[src/rtl/fetch_unit.sv]
// Instruction-fetch stage: owns the PC, fetches words over a req/ack
// handshake, presents them to control, and computes the next PC on retire.
// Optional build macro: MISALIGN_TRAP_EN adds misalign_out and halts on a
// misaligned next PC; without it next_pc[1:0] is forced to zero.
module fetch_unit #(
    parameter logic [31:0] RESET_PC     = 32'h0000_0000,
    parameter int unsigned IMEM_TIMEOUT = 15
) (
    input  logic        clock_in,
    input  logic        reset_in,
    output logic        imem_req_out,
    output logic [31:0] imem_addr_out,
    input  logic        imem_ack_in,
    input  logic [31:0] imem_data_in,
    output logic        instr_valid_out,
    input  logic        instr_ready_in,
    output logic [31:0] instr_out,
    output logic [5:0]  opcode_out,
    output logic [31:0] pc_out,
    output logic [31:0] pc_plus4_out,
    input  logic        branch_in,
    input  logic        jump_in,
    input  logic        zero_in,
    output logic        timeout_out
`ifdef MISALIGN_TRAP_EN
    ,
    output logic        misalign_out
`endif
);

    localparam int unsigned CNT_W = 4;

    typedef enum logic [1:0] {IDLE, FETCH, ISSUE, HALT} state_t;

    state_t           state_q, state_d;
    logic [31:0]      pc_q, pc_d;
    logic [31:0]      instr_q, instr_d;
    logic             req_q, req_d;
    logic             valid_q, valid_d;
    logic             timeout_q, timeout_d;
    logic [CNT_W-1:0] cnt_q, cnt_d;
    logic [31:0]      pc_plus4;
    logic [31:0]      next_pc;
`ifdef MISALIGN_TRAP_EN
    logic             misalign_q, misalign_d;
`endif

    assign pc_plus4 = pc_q + 32'd4;

    // Next-PC selection: jump beats branch, branch needs zero flag.
    always_comb begin
        if (jump_in) begin
            next_pc = {pc_plus4[31:28], instr_q[25:0], 2'b00};
        end else if (branch_in && zero_in) begin
            next_pc = pc_plus4 + {{14{instr_q[15]}}, instr_q[15:0], 2'b00};
        end else begin
            next_pc = pc_plus4;
        end
`ifndef MISALIGN_TRAP_EN
        next_pc[1:0] = 2'b00;
`endif
    end

    // Fetch FSM next-state and registered-output values.
    always_comb begin
        state_d   = state_q;
        pc_d      = pc_q;
        instr_d   = instr_q;
        req_d     = 1'b0;
        valid_d   = valid_q;
        timeout_d = timeout_q;
        cnt_d     = cnt_q;
`ifdef MISALIGN_TRAP_EN
        misalign_d = misalign_q;
`endif
        case (state_q)
            IDLE: begin
                valid_d = 1'b0;
                cnt_d   = '0;
                state_d = FETCH;
            end
            FETCH: begin
                if (imem_ack_in) begin
                    instr_d = imem_data_in;
                    valid_d = 1'b1;
                    state_d = ISSUE;
                end else if (cnt_q == CNT_W'(IMEM_TIMEOUT - 1)) begin
                    timeout_d = 1'b1;
                    state_d   = HALT;
                end else begin
                    cnt_d = cnt_q + CNT_W'(1);
                    req_d = 1'b1;
                end
            end
            ISSUE: begin
                if (instr_ready_in) begin
                    valid_d = 1'b0;
                    cnt_d   = '0;
`ifdef MISALIGN_TRAP_EN
                    if (next_pc[1:0] != 2'b00) begin
                        misalign_d = 1'b1;
                        state_d    = HALT;
                    end else begin
                        pc_d    = next_pc;
                        state_d = FETCH;
                    end
`else
                    pc_d    = next_pc;
                    state_d = FETCH;
`endif
                end
            end
            HALT: begin
                req_d = req_q;
            end
            default: state_d = IDLE;
        endcase
    end

    // State and output registers, asynchronously reset.
    always_ff @(posedge clock_in or posedge reset_in) begin
        if (reset_in) begin
            state_q   <= IDLE;
            pc_q      <= RESET_PC;
            instr_q   <= '0;
            req_q     <= 1'b0;
            valid_q   <= 1'b0;
            timeout_q <= 1'b0;
            cnt_q     <= '0;
`ifdef MISALIGN_TRAP_EN
            misalign_q <= 1'b0;
`endif
        end else begin
            state_q   <= state_d;
            pc_q      <= pc_d;
            instr_q   <= instr_d;
            req_q     <= req_d;
            valid_q   <= valid_d;
            timeout_q <= timeout_d;
            cnt_q     <= cnt_d;
`ifdef MISALIGN_TRAP_EN
            misalign_q <= misalign_d;
`endif
        end
    end

    assign imem_req_out    = req_q;
    assign imem_addr_out   = pc_q;
    assign instr_valid_out = valid_q;
    assign instr_out       = instr_q;
    assign opcode_out      = instr_q[31:26];
    assign pc_out          = pc_q;
    assign pc_plus4_out    = pc_plus4;
    assign timeout_out     = timeout_q;
`ifdef MISALIGN_TRAP_EN
    assign misalign_out    = misalign_q;
`endif

endmodule

[config.mk]
export PLATFORM = ihp-sg13g2
export DESIGN_NAME = fetch_unit
export DESIGN_NICKNAME = d
export VERILOG_FILES = /design/src/rtl/fetch_unit.sv
export SDC_FILE = /design/constraint.sdc
export NUM_CORES = 1
export LEC_CHECK = 0
export ABC_CLOCK_PERIOD_IN_PS = 2950
export BUFFER_PORTS_ARGS = -buffer_cell sg13g2_buf_2
export CAP_MARGIN = 20
export CELL_PAD_IN_SITES_DETAIL_PLACEMENT = 2
export CELL_PAD_IN_SITES_GLOBAL_PLACEMENT = 2
export CORE_MARGIN = 25
export CORE_UTILIZATION = 34
export CTS_BUF_LIST = sg13g2_buf_8
export DETAILED_ROUTE_END_ITERATION = 7
export GPL_TIMING_DRIVEN = 0
export PLACE_DENSITY = 0.89
export SLEW_MARGIN = 20
export SYNTH_ARGS = -nofsm -noshare
export SYNTH_HDL_FRONTEND = slang
export SYNTH_SLANG_ARGS = --single-unit
[constraint.sdc]
create_clock -name clock_in -period 2.95 [get_ports clock_in]
set_clock_uncertainty 0.05 [all_clocks]
set_input_delay 0.1475 -clock clock_in [delete_from_list [all_inputs] [get_ports clock_in]]
set_output_delay 0.1475 -clock clock_in [all_outputs]
set_load 0.03 [all_outputs]
## After elaboration in Yosys (flattened, before gate mapping)

Cells that the tools add are included.

- Add/subtract/negate cells: 3
- Eq/ne operators: 9
- Multiplexer cells: 16
- Bitwise operators: 1
- Reductions and logical operators: 9

Operators by type and width:

| kind | number |
|---|---|
| 32-bit two-way mux | 2 |
| 32-bit by 3-bit adder with 32-bit output, second input constant | 1 |
| 32-bit adder | 1 |
| 4-bit two-way mux | 3 |
| 4-bit one-hot mux with 3 select lines | 1 |
| 3-bit AND reduction | 3 |
| 2-bit inequality test, second input constant | 4 |
| 2-bit two-way mux | 3 |
| 2-bit one-hot mux with 3 select lines | 1 |
| 4-bit by 1-bit adder with 4-bit output, second input constant | 1 |
| 2-bit == test, second input constant | 2 |
| 4-bit == test, second input constant | 1 |
| 1-bit two-way mux | 4 |
| 2-bit AND reduction | 2 |
| 4-bit AND reduction | 1 |
| 3-bit inequality test, second input constant | 1 |
| 1-bit one-hot mux with 3 select lines | 1 |
| 3-bit nonzero test | 1 |
| 2-bit by 1-bit == test with 1-bit output, second input constant | 1 |
| 2-bit logical NOT | 1 |
| 1-bit one-hot mux with 2 select lines | 1 |
| 1-bit logical AND | 1 |
| 1-bit inverter | 1 |

- Register bits: 71
- Input bits: 39
- Output and inout port bits: 137
- Word-level logic and storage cells: 45

## Depth between registers and ports, before layout

Gate-level depths: netlist of the first run.

- Word-level depth: 4
- Mapped depth: 18
- Mapped depth without buffers: 13

## Least setup slack after synthesis of the first run

Ideal clock, no wire load.

- Kind: register to register
- Start point: reg pc_q[5], in the netlist imem_addr_out[5]
- End point: reg pc_q[28], in the netlist imem_addr_out[28]
- Library setup time: 0.127 ns
- Data arrival time: 2.387 ns
- Required time: 2.773 ns
- Path slack: 0.386 ns
- Stages on the path, launching flop included: 18
- Path buffers: 4
- Clock period less this slack: 2.564 ns
- Cell sequence: dfrbpq_1 -> buf_8 -> and4_1 -> buf_4 -> nand3_1 -> xor2_1 -> inv_1 -> nor2_1 -> a22oi_1 -> buf_2 -> nand4_1 -> nand4_1 -> buf_4 -> a221oi_1 -> mux2_2 -> and2_1 -> o21ai_1 -> xnor2_1

- Cells in the longest elaborated chain, start to end: 4

RTL lines:

| element | line | source |
|---|---|---|
| from (decl) | 36 | `logic [31:0] pc_q, pc_d;` |
| from (signal assigned) | 135 | `pc_q <= pc_d;` |
| 32-bit by 3-bit adder with 32-bit output | 48 | `assign pc_plus4 = pc_q + 32'd4;` |
| named net pc_plus4_out[8] | 20 | `output logic [31:0] pc_plus4_out,` |
| 32-bit adder | 55 | `next_pc = pc_plus4 + {{14{instr_q[15]}}, instr_q[15:0], 2'b00};` |
| 32-bit two-way mux | 54 | `end else if (branch_in && zero_in) begin` |
| 32-bit two-way mux | 52 | `if (jump_in) begin` |

The timed path passes the listed nets, and every way through them passes these cells.
A chain may end at the register's enable or synchronous reset.

## Worst setup path after layout of the first run

- Start point: reg pc_q[3], in the netlist imem_addr_out[3]
- End point: reg pc_q[17], in the netlist imem_addr_out[17]

- Cells in the longest elaborated chain, start to end: 4

RTL lines:

| element | line |
|---|---|
| 32-bit by 3-bit adder with 32-bit output (*) | 48 |
| 32-bit adder | 55 |
| 32-bit two-way mux (*) | 54 |
| 32-bit two-way mux (*) | 52 |

Mark *: on every way between the ends. The rest lies on a longest branch, timed or not.

==> metrics.md, run 1 <==
| Metric | Value |
|---|---|
| CP most frequent cell | `buf_2` |
| Arrival @ worst endpoint | `~2900 ps` |
| Top cells by count, synth | `buf_1, o21ai_1, nand2_1` |
| Top post-synthesis cells by area | `dfrbpq_1, mux2_1, o21ai_1` |
| Vias per cell | `approximately 6.4` |
| Vias in the first global route | `approximately 7600` |
| Die ar. | `approximately 56000 um^2` |
| Share of the synthesized area in the top cell type | `around 30%` |
| Post-Route WL | `42.0 mm` |
| CTS tree | `built` |
| Peak Freq | `0.354 GHz` |
| Vias | `7505` |
| Initial antenna violation count | `0` |
| WL/cell | `about 36 um` |
| Clock Path Buffers | `2` |
| Num ports | `between 150 and 200` |
| Hold WC Path Type | `input pin to register` |
| RD Place Congestion | `around 0.57` |
| Share of layout cells above drive strength 1 | `between 20% and 30%` |
| First-pass GRT wire length | `between 60 and 70 mm` |
| DRT iter0 DRCs | `495` |
| Final nets | `about 1200` |
| Remaining global-route overflow | `0` |
| Core ar. | `about 34000 um^2` |
| Die extent in x | `roughly 240 um` |
| Total CTS buffers | `17` |
| H-tree depth | `4` |
| Largest net degree at the start of global routing | `17` |
| Syn-to-layout area delta | `23.6%` |
| Height of the die | `between 200 and 250 um` |
| Cts hold-fix bufs | `0` |
| # Taps | `0` |
| Maxcap violations | `0` |
| Final setup violation count | `0` |
| Startpoint Class | `register` |
| Synth area leader | `dfrbpq_1` |
| Worst path required time | `about 3000 ps` |
| Synthesized cell area | `11700 um^2` |
| DR DRC count | `0` |
| Yosys reg bits | `about 70` |
| Synth Flop Type | `dfrbpq_1` |
| Diode count | `0` |
| Pre-antenna DRT Iters | `5` |
| Distinct cells, synth | `38` |
| Rows | `48` |
| Maximum vdd drop | `just over 9 mV` |
| Initial Utilization | `between 30% and 40%` |
| GR Util Metal2 | `around a quarter` |
| Dpl cells | `~1100` |
| Post-synthesis sequential area ratio | `~30%` |
| Top-count cell post-synth | `buf_1` |
| DRT antenna net count | `0` |
| Power Total | `7.08 mW` |
| Violated checks | `max-fanout violations` |
| Overall routing resource usage | `about a tenth` |
| Port bufs | `around 170` |
| Final cell count without fillers | `around 1200` |
| Final hold vios | `0` |
| Cell Pwr Density | `about 500 nW/um^2` |
| LEAKAGE | `roughly 1200 nW` |
| Final period utilization | `a little over nine tenths` |
| Sinks on Clock Net | `71` |
| Final Max Tran Viols | `0` |
| Post-DP HPWL | `between 30 and 40 mm` |
| Clock root buffer | `buf_8` |
| Status | `finished, violations left` |
| Metal4 Use GR | `less than 1%` |
| Synth Instances | `around 890` |
| Worst skew pair latency | `230 ps` |
| Max-fanout violation count | `1` |
| Tightest Pin Transition | `about 370 ps` |
| Synth Warn # | `1` |
| Worst Path Max Fanout | `8` |
| Period minus WS final | `2830 ps` |
| CTS clk-pin slew, worst paths | `around 30 ps` |
| Crit path capture type | `register` |
| Grt peak-use layer | `Metal2` |
| Slowest-stage cell, CP | `a221oi_1` |
| Critical path type | `register to register` |
| GRT Metal3 Usage | `15.1%` |
| Critical path cell sequence | `buf_16, buf_2, nand4_1, buf_4, o21ai_1, nand4_1, a221oi_1, and3_1, nand3_1, and4_1, buf_2, a21o_1, and2_1, buf_2, mux2_1, a221oi_1, a22oi_1` |
| CP peak stage delay | `250 ps` |
| Syn Area/Cell | `roughly 13 um^2` |
| Slew HR | `85.1%` |
## path summary, 6_finish.rpt
kind                                       start           endpoint  slack, ps  cells after the start
worst max-delay path            imem_addr_out[3]  imem_addr_out[17]        120                     17
worst min register to register       timeout_out        timeout_out        250                      1
worst max register to register  imem_addr_out[3]  imem_addr_out[17]        120                     17
max in group asynchronous               reset_in        timeout_out       1670                      6
worst min-delay path                 imem_ack_in         state_q[0]         40                      2
min in group asynchronous               reset_in       instr_out[6]        340                      3
## worst max-delay path, delay by kind of cell, from the launching register on
kind,cells,cell delay [ps]
AOI/OAI and AO/OA,5,930
buffers and inverters,5,550
muxes,1,140
DFF,1,220
and+or+nand+nor,6,810
## cells in the final DEF, fill, tap and decap left out, types with 26 or more instances in the layout
| cell type | synthesis | final |
|---|---|---|
| nand3_1 | 42 | 42 |
| nand2_1 | 77 | 76 |
| nor2_1 | 64 | 62 |
| inv_1 | 47 | 55 |
| xnor2_1 | 26 | 26 |
| nor3_1 | 30 | 30 |
| mux2_1 | 60 | 60 |
| buf_1 | 97 | 173 |
| dfrbpq_1 | 71 | 67 |
| o21ai_1 | 86 | 86 |
| buf_2 | 14 | 193 |
| a21oi_1 | 48 | 48 |
## power by group
part / internal [mW] / switching (mW) / total, mW
clock network: 0.429 / 0.312 / 0.741
logic: 1.64 / 2.62 / 4.26
registers: 1.85 / 0.227 / 2.08
## stage by stage
step / setup WS (ps) / utilization [%] / setup TNS [ps] / hold slack (ps) / instance area (um^2)
2_1_floorplan: 386 / - / 0 / 178 / 11800
4_1_cts: 4.45 / 42.5 / 0 / 7.72 / 14300
3_5_place_dp: -384 / 40.7 / -3090 / 245 / 13700
3_3_place_gp: 115 / 39.5 / 0 / 224 / 13300
6_report: 123 / 43.2 / 0 / 35.5 / 14500
5_1_grt: -50.3 / 43.2 / -153 / 6.17 / 14500
## registers in the layout (all words and copies together) (netlist names)
name and cells:
instr_valid_out 1, imem_addr_out 30, imem_req_out 1, instr_out 32
cnt_q 4, state_q 2, timeout_out 1
## layer usage
layer,wire length [um],vias up
Metal3,18200,229
Metal4,1500,2
Metal1,-,3638
Metal5,10,-
Metal2,22300,3636
## cell type report
| type | instances | area [um^2] |
|---|---|---|
| fillers | 2390 | 19100 |
| multi-input cells | 635 | 6780 |
| flip-flops and latches | 71 | 3490 |
| repair buffers | 260 | 2260 |
| plain buffers | 129 | 1220 |
| clock buffers | 17 | 401 |
| inverters | 49 | 272 |
| clock inverters | 9 | 49.0 |
| tie cells | 6 | 43.5 |
## cells by family (layout without fill, tap and decap cells)
logic type | after synthesis | after routing | share of synthesized area (%)
simple gates | 336 | 336 | 25.8
compound gates | 195 | 195 | 16.8
buf+inv | 178 | 464 | 12.7
flops | 71 | 71 | 29.6
mux | 64 | 64 | 9.96
xor+xnor | 40 | 40 | 4.95
other cells | 1 | 6 | 0.0619
## timing repair
item,in CTS,in global routing
setup endpoints to repair,19,16
setup buffers,16,21
pin swaps,10,10
gates resized for setup,10,11
Note: power is estimated with default switching activity, not from simulation.
==> run 2: changes to the inputs <==
- ABC_AREA: unset -> 1
- CORE_UTILIZATION: 34 -> 32
- PLACE_DENSITY: 0.89 -> 0.9
==> run 2 against run 1 <==
  * The flow finishes with violations (max-fanout violations, negative setup slack)
  * Worst setup slack lost 680 ps
  * Hold slack got worse by 10 ps
  * Cell area shrank 14%
  * Largest cell class unchanged
  * Largest power group unchanged
  * Highest routed layer is now Metal4
==> metrics.md, run 2 <==
| Metric | Value |
|---|---|
| Status | `finished, violations left` |
| Violated checks | `max-fanout violations, negative setup slack` |
| Yosys reg bits | `71 (unchanged)` |
| Clock Path Buffers | `2 (unchanged)` |
| Arrival @ worst endpoint | `3590 ps (+710 ps)` |
| Synth area leader | `dfrbpq_1` |
| Share of the synthesized area in the top cell type | `38.8% (+9.1 points)` |
| Cell Pwr Density | `611 nW/um^2 (+25%)` |
| Startpoint Class | `register` |
| Worst path depth | `31 (+14)` |
| Distinct cells, synth | `30 (-21%)` |
| Final setup violation count | `19 (+19)` |
| Gate power share | `61.1% (+0.9 points)` |
| Clock root buffer | `buf_8` |
| Vias per cell | `6.03 (-5.5%)` |
| Worst Slack Setup Final | `-562 ps (-685 ps)` |
| Maximum vdd drop | `8.46 mV (-7.7%)` |
| Port bufs | `168 (unchanged)` |
| Tightest Pin Transition | `507 ps (+132 ps)` |
| Crit path capture type | `register` |
| Initial antenna violation count | `0 (unchanged)` |
| Syn-to-layout area delta | `39.4%` |
| DRT iter0 DRCs | `398 (-20%)` |
| Worst path required time | `3020 ps (+20 ps)` |
| Worst skew pair latency | `240 ps (about the same)` |
| Num ports | `176 (unchanged)` |
| LEAKAGE | `954 nW (-23%)` |
| Final hold vios | `0 (unchanged)` |
| Maxcap violations | `0 (unchanged)` |
| Synthesized cell area | `8970 um^2 (-24%)` |
| R2r worst-path depth | `31 (+14)` |
| Peak Freq | `0.285 GHz (-20%)` |
| Synth Instances | `694 (-22%)` |
| Top post-synthesis cells by area | `dfrbpq_1, nand2_1, inv_1` |
| Synth Flop Type | `dfrbpq_1` |
| Rows | `43 (-10%)` |
| Switching fraction of total power | `46.4% (+1.7 points)` |
| Pre-antenna DRT Iters | `5 (unchanged)` |
| Slowest-stage cell, CP | `xnor2_1` |
| Synth Warn # | `1 (unchanged)` |
| Metal2 Routed Length | `20.9 mm (-6.4%)` |
| Most common cell after layout, fill and taps aside | `buf_1` |
| H-tree depth | `4 (unchanged)` |
| Simple-Gate Fraction of Synth Area | `25.4% (-0.42 points)` |
| Max-fanout violation count | `1 (unchanged)` |
| Sinks on Clock Net | `71 (unchanged)` |
| CTS clk-pin slew, worst paths | `30 ps (about the same)` |
| Int Power | `4.10 mW (+4.6%)` |
| Worst Path Max Fanout | `4 (-4)` |
| CTS tree | `built` |
| Total CTS buffers | `17 (unchanged)` |
| Slew HR | `79.8% (-5.3 points)` |
| Reg power frac | `29.1% (-0.2 points)` |
| First-pass GRT wire length | `48.5 mm (-20%)` |
| Top-count cell post-synth | `nand2_1` |
| Core Util, Final | `46.2% (+3.0 points)` |
| Metal4 wire len | `1.44 mm (-3.6%)` |
| Xor/xnor cell area share of the yosys netlist | `7.12% (+2.2 points)` |
| DR DRC count | `0 (unchanged)` |
| Post-synthesis sequential area ratio | `38.8% (+9.1 points)` |
| Final Max Tran Viols | `0 (unchanged)` |
| DRT antenna net count | `0 (unchanged)` |
| Compound-cell area share of the yosys netlist | `13.4% (-3.4 points)` |
| Period minus WS final | `3510 ps (+685 ps)` |
| Post-Route WL | `38.1 mm (-9.4%)` |
| DR WL Metal3 | `15.8 mm (-13%)` |
| Worst hold stages | `3 (+1)` |
| Die extent in x | `217 um (-7.8%)` |
| Top cells by count, synth | `nand2_1, inv_1, dfrbpq_1` |
| Critical path type | `register to register` |
| Setup tns final | `-5800 ps (-5800 ps)` |
| Hold Slack | `25.5 ps (-10.0 ps)` |
| Post-synthesis mux area share | `3.24% (-6.7 points)` |
| Initial Utilization | `33.1% (-1.8 points)` |
| RD Place Congestion | `0.533 (-5.8%)` |
| WL/cell | `36.5 um (+2.1%)` |
| Part of the power in the clock network | `9.8% (-0.7 points)` |
| Overall routing resource usage | `9.29% (-0.44 points)` |
| Die ar. | `47300 um^2 (-15%)` |
| Final period utilization | `119% (+23 points)` |
| Largest net degree at the start of global routing | `17 (unchanged)` |
| # Taps | `0 (unchanged)` |
| Remaining global-route overflow | `0 (unchanged)` |
| Max reg flops | `32 (unchanged)` |
| Post-DP HPWL | `25.3 mm (-24%)` |
| Core ar. | `27100 um^2 (-19%)` |
| CP most frequent cell | `nand2_2` |
| Cts hold-fix bufs | `0 (unchanged)` |
| Main combinational cell family by area after synthesis | `simple AND/OR/NAND/NOR gates` |
| RSZ-0062 raised after global routing | `true` |
| Share of layout cells above drive strength 1 | `28.6% (+6.8 points)` |
| CP peak stage delay | `250 ps (about the same)` |
| Vias | `6297 (-16%)` |
| Vias in the first global route | `6028 (-21%)` |
| Cell family with most CP delay | `simple AND/OR/NAND/NOR gates` |
| CP bufs+invs | `4 (-1)` |
| Diode count | `0 (unchanged)` |
| Commonest non-fill, non-tap cells in the layout | `buf_1, buf_2, inv_1` |
| Final nets | `1076 (-11%)` |
| Hold WC Path Type | `input pin to register` |
| Syn Area/Cell | `12.9 um^2 (-2.5%)` |
| Switching pwr | `3.55 mW (+12%)` |
| Height of the die | `217 um (-7.8%)` |
[run 2: cell count changes in the layout (fill, tap and decap cells not counted), sizes merged, moves of 11 or more]
cell,previous run,this run
and2,24,6
nand3,42,28
mux2,64,16
a21o,20,3
or2,11,0
inv,58,108
nand2,79,127
a22oi,25,14
nor3,32,6
o21ai,86,53
[run 2: power groups by stage]
stage                     Combinational, mW  Sequential [mW]  Clock (mW)
after floorplan                        2.15             2.52           0
after global placement                 3.63             2.21           0
after detailed placement               3.77             2.22           0
after CTS                              3.94             2.21       0.738
after global routing                   5.01             2.28       0.794
final                                  4.67             2.23       0.751
[run 2: layer usage]
| layer | vias to the layer above | GRT usage, % | part of all wire, % |
|---|---|---|---|
| Metal1 | 2934 | - | - |
| Metal4 | 0 | 0.0826 | 3.8 |
| Metal3 | 213 | 14.7 | 41 |
| Metal2 | 3150 | 23.3 | 55 |
| Metal5 | - | 0 | 0 |
[run 2: cell families after synthesis]
logic type | after synthesis
AO/OA/AOI/OAI | 123
flip-flops | 71
XOR/XNOR | 44
buffers and inverters | 164
AND/OR/NAND/NOR | 275
multiplexers | 16
other | 1
[run 2: worst reg2reg max path, delay by kind of cell (launching register included)]
| family | cells | stage delay, ps |
|---|---|---|
| buffers and inverters | 4 | 410 |
| XOR/XNOR | 2 | 460 |
| flip-flops | 1 | 190 |
| AND/OR/NAND/NOR | 25 | 2300 |
[run 2: per-stage QoR]
step	power [mW]	instance area [um^2]	worst slack [ps]	std cells
2_1_floorplan	4.67	9010	-469	699
3_3_place_gp	5.85	10500	-747	867
3_5_place_dp	5.99	10800	-925	899
4_1_cts	6.89	11700	-282	981
5_1_grt	8.08	12500	-798	1044
6_report	7.65	12500	-562	1044
[run 2: what timing repair did]
action | CTS | global route
setup endpoints to repair | 24 | 23
setup buffers | 58 | 70
pin swaps | 22 | 55
gates resized for setup | 15 | 85
[run 2: worst paths after layout]
path	endpoint	start	slack, ps
setup / recovery	imem_addr_out[30]	imem_addr_out[2]	-560
hold / removal	instr_out[12]	imem_data_in[12]	30
setup reg to reg	imem_addr_out[30]	imem_addr_out[2]	-560
hold reg to reg	cnt_q[3]	cnt_q[3]	260
max in group asynchronous	instr_out[4]	reset_in	1620
min in group asynchronous	imem_addr_out[18]	reset_in	390
[run 2: cell type report]
cell class | count | area, um^2
fill | 1906 | 14600
multi-input combinational | 458 | 4620
sequential | 71 | 3480
timing repair buffer | 320 | 2860
inverter | 99 | 548
buffer | 64 | 508
clock buffer | 17 | 401
clock inverter | 9 | 49.0
tie | 6 | 43.5
==> run 3: changes to the inputs <==
--- a/config.mk
+++ b/config.mk
@@ -17,6 +17,5 @@
 export DETAILED_ROUTE_END_ITERATION = 7
 export GPL_TIMING_DRIVEN = 0
-export PLACE_DENSITY = 0.9
-export SLEW_MARGIN = 20
+export PLACE_DENSITY_LB_ADDON = 0.1
 export SYNTH_ARGS = -nofsm -noshare
 export SYNTH_HDL_FRONTEND = slang
--- a/constraint.sdc
+++ b/constraint.sdc
@@ -3,3 +3,3 @@
 set_input_delay 0.1475 -clock clock_in [delete_from_list [all_inputs] [get_ports clock_in]]
 set_output_delay 0.1475 -clock clock_in [all_outputs]
-set_load 0.03 [all_outputs]
+set_load 0.005 [all_outputs]
==> run 3 against run 2 <==
  * The run still ends with max-fanout violations, negative setup slack unresolved
  * Clock-buffer cell count stayed put
  * Flip-flop and latch count did not move
  * Sequential power about the same
  * Hold slack improved by 4.6 ps
  * Clock power fell by 1%
  * Sequential share of layout area fell by 0.89 points
  * First-iteration DRC count rose by 6.0%
  * Via count rose by 1.3%
  * Non-clock buffer count rose by 62
  * Wire length up 1.5%
  * Utilization is 1.5 points higher
  * Cell count grew 5.9%
  * Critical path type unchanged
==> metrics.md, run 3 (synthesis gave the netlist of run 2 again) <==
| Metric | Value |
|---|---|
| DRT antenna net count | `0 (unchanged)` |
| Maxcap violations | `0 (unchanged)` |
| Violated checks | `max-fanout violations, negative setup slack` |
| Crit path capture type | `register` |
| Remaining global-route overflow | `0 (unchanged)` |
| Post-Route WL | `38.7 mm (+1.5%)` |
| GR Util Metal2 | `26.9% (+3.5 points)` |
| Initial antenna violation count | `0 (unchanged)` |
| Peak Freq | `0.287 GHz (+0.93%)` |
| Metal4 Use GR | `0.734% (+0.65 points)` |
| CTS clk-pin slew, worst paths | `40 ps (about the same)` |
| Most common cell after layout, fill and taps aside | `buf_1` |
| Period minus WS final | `3480 ps (-32.4 ps)` |
| Slew HR | `82.2% (+2.4 points)` |
| Slowest-stage cell, CP | `dfrbpq_2` |
| WL/cell | `35.0 um (-4.2%)` |
| Total CTS buffers | `17 (unchanged)` |
| Overall routing resource usage | `10.4% (+1.1 points)` |
| GRT Metal3 Usage | `15.4% (+0.74 points)` |
| Part of the power in the clock network | `10.4% (+0.6 points)` |
| Die extent in x | `217 um (unchanged)` |
| Setup tns final | `-6370 ps (-572 ps)` |
| Arrival @ worst endpoint | `3540 ps (-50 ps)` |
| Grt peak-use layer | `Metal2` |
| Int Power | `4.23 mW (+3.3%)` |
| CP most frequent cell | `nand3_1` |
| Commonest non-fill, non-tap cells in the layout | `buf_1, buf_2, inv_1` |
| Port bufs | `168 (unchanged)` |
| Worst skew pair latency | `240 ps (about the same)` |
| Clock root buffer | `buf_8` |
| Max reg flops | `32 (unchanged)` |
| CTS tree | `built` |
| Post-DP Area | `10800 um^2 (about the same)` |
| RSZ-0062 raised after global routing | `true` |
| Worst Path Max Fanout | `3 (-1)` |
| Tightest Pin Transition | `446 ps (-60.9 ps)` |
| Vias per cell | `5.77 (-4.3%)` |
| Switching fraction of total power | `40.5% (-5.8 points)` |
| Vias in the first global route | `6622 (+9.9%)` |
| Switching pwr | `2.89 mW (-19%)` |
| # Taps | `0 (unchanged)` |
| Gate power share | `58.4% (-2.7 points)` |
| Clock Path Buffers | `2 (unchanged)` |
| Maximum vdd drop | `10.8 mV (+27%)` |
| Height of the die | `217 um (unchanged)` |
| Final hold vios | `0 (unchanged)` |
| Worst path required time | `3010 ps (about the same)` |
| Power Total | `7.12 mW (-6.9%)` |
| Rows | `43 (unchanged)` |
| Core Util, Final | `47.7% (+1.5 points)` |
| Cell Pwr Density | `551 nW/um^2 (-9.9%)` |
| Post-DP HPWL | `26.7 mm (+5.5%)` |
| Share of layout cells above drive strength 1 | `27.5% (-1.2 points)` |
| DRT iter0 DRCs | `422 (+6.0%)` |
| CP peak stage delay | `210 ps (-40 ps)` |
| Final period utilization | `118% (-1.1 points)` |
| Syn-to-layout area delta | `44.0%` |
| Reg power frac | `31.2% (+2.1 points)` |
| Max-fanout violation count | `1 (unchanged)` |
| Status | `finished, violations left` |
| Pre-antenna DRT Iters | `5 (unchanged)` |
| DR DRC count | `0 (unchanged)` |
| H-tree depth | `4 (unchanged)` |
| Sinks on Clock Net | `71 (unchanged)` |
| LEAKAGE | `929 nW (-2.6%)` |
| Hold WC Path Type | `input pin to register` |
| Vias | `6382 (+1.3%)` |
| Core ar. | `27100 um^2 (unchanged)` |
| Hold Slack | `30.1 ps (+4.56 ps)` |
| Startpoint Class | `register` |
| Final setup violation count | `21 (+2)` |
| Critical path type | `register to register` |
| Num ports | `176 (unchanged)` |
| Die ar. | `47300 um^2 (unchanged)` |
| Largest net degree at the start of global routing | `17 (unchanged)` |
| Worst Slack Setup Final | `-530 ps (+32.4 ps)` |
| Final Max Tran Viols | `0 (unchanged)` |
| Initial Utilization | `33.1% (unchanged)` |
| Final nets | `1138 (+5.8%)` |
| Design area | `12900 um^2 (+3.3%)` |
| First-pass GRT wire length | `54.4 mm (+12%)` |
| Diode count | `0 (unchanged)` |
| RD Place Congestion | `0.546 (+2.4%)` |
## run 3: area by class of cell
| cell class | instances | area (um^2) |
|---|---|---|
| Multi-Input combinational cell | 458 | 4640 |
| Clock inverter | 9 | 49.0 |
| Inverter | 99 | 561 |
| Clock buffer | 17 | 401 |
| Timing Repair Buffer | 382 | 3240 |
| Sequential cell | 71 | 3480 |
| Fill cell | 1905 | 14200 |
| Tie cell | 6 | 43.5 |
| Buffer | 64 | 508 |
## run 3: worst max-delay path: cells and delay by family, from the launching register on
family                 cells  cell delay (ps)
buffers and inverters      4              390
AND/OR/NAND/NOR           24             2300
XOR/XNOR                   2              380
flip-flops                 1              210
## run 3: routing by layer
layer | vias to the layer above | wire length, um
Metal4 | 5 | 1740
Metal3 | 178 | 15500
Metal2 | 3144 | 21300
Metal1 | 3055 | -
Metal5 | - | 47
## run 3: path summary, 6_finish.rpt
| kind | startpoint | end | slack [ps] | depth (start not counted) |
|---|---|---|---|---|
| setup / recovery | imem_addr_out[3] | imem_addr_out[31] | -530 | 30 |
| hold / removal | imem_data_in[5] | instr_out[5] | 30 | 3 |
| setup reg to reg | imem_addr_out[3] | imem_addr_out[31] | -530 | 30 |
| hold reg to reg | cnt_q[3] | cnt_q[3] | 240 | 1 |
| max in group asynchronous | reset_in | instr_out[3] | 1790 | 5 |
| min in group asynchronous | reset_in | instr_out[18] | 350 | 3 |
## run 3: through the flow
stage,cells,setup WS (ps)
2_1_floorplan,699,-128
3_3_place_gp,867,-797
3_5_place_dp,899,-985
4_1_cts,1073,-324
5_1_grt,1106,-767
6_report,1106,-530
## run 3: timing repair
action / in CTS / in global routing
setup buffers: 153 / 68
gates resized for setup: 33 / 63
pin swaps: 28 / 51
setup endpoints to repair: 24 / 27
cloned: 0 / 0
hold buffers: 0 / 7
hold endpoints to repair: 0 / 7
## run 3: power by group through the flow
stage | Combinational, mW | Clock, mW | Sequential [mW]
CTS | 3.64 | 0.745 | 2.21
global placement | 2.87 | 0 | 2.21
floorplan | 1.76 | 0 | 2.15
finish | 4.16 | 0.740 | 2.22
detailed placement | 3.03 | 0 | 2.22
global route | 4.54 | 0.789 | 2.27
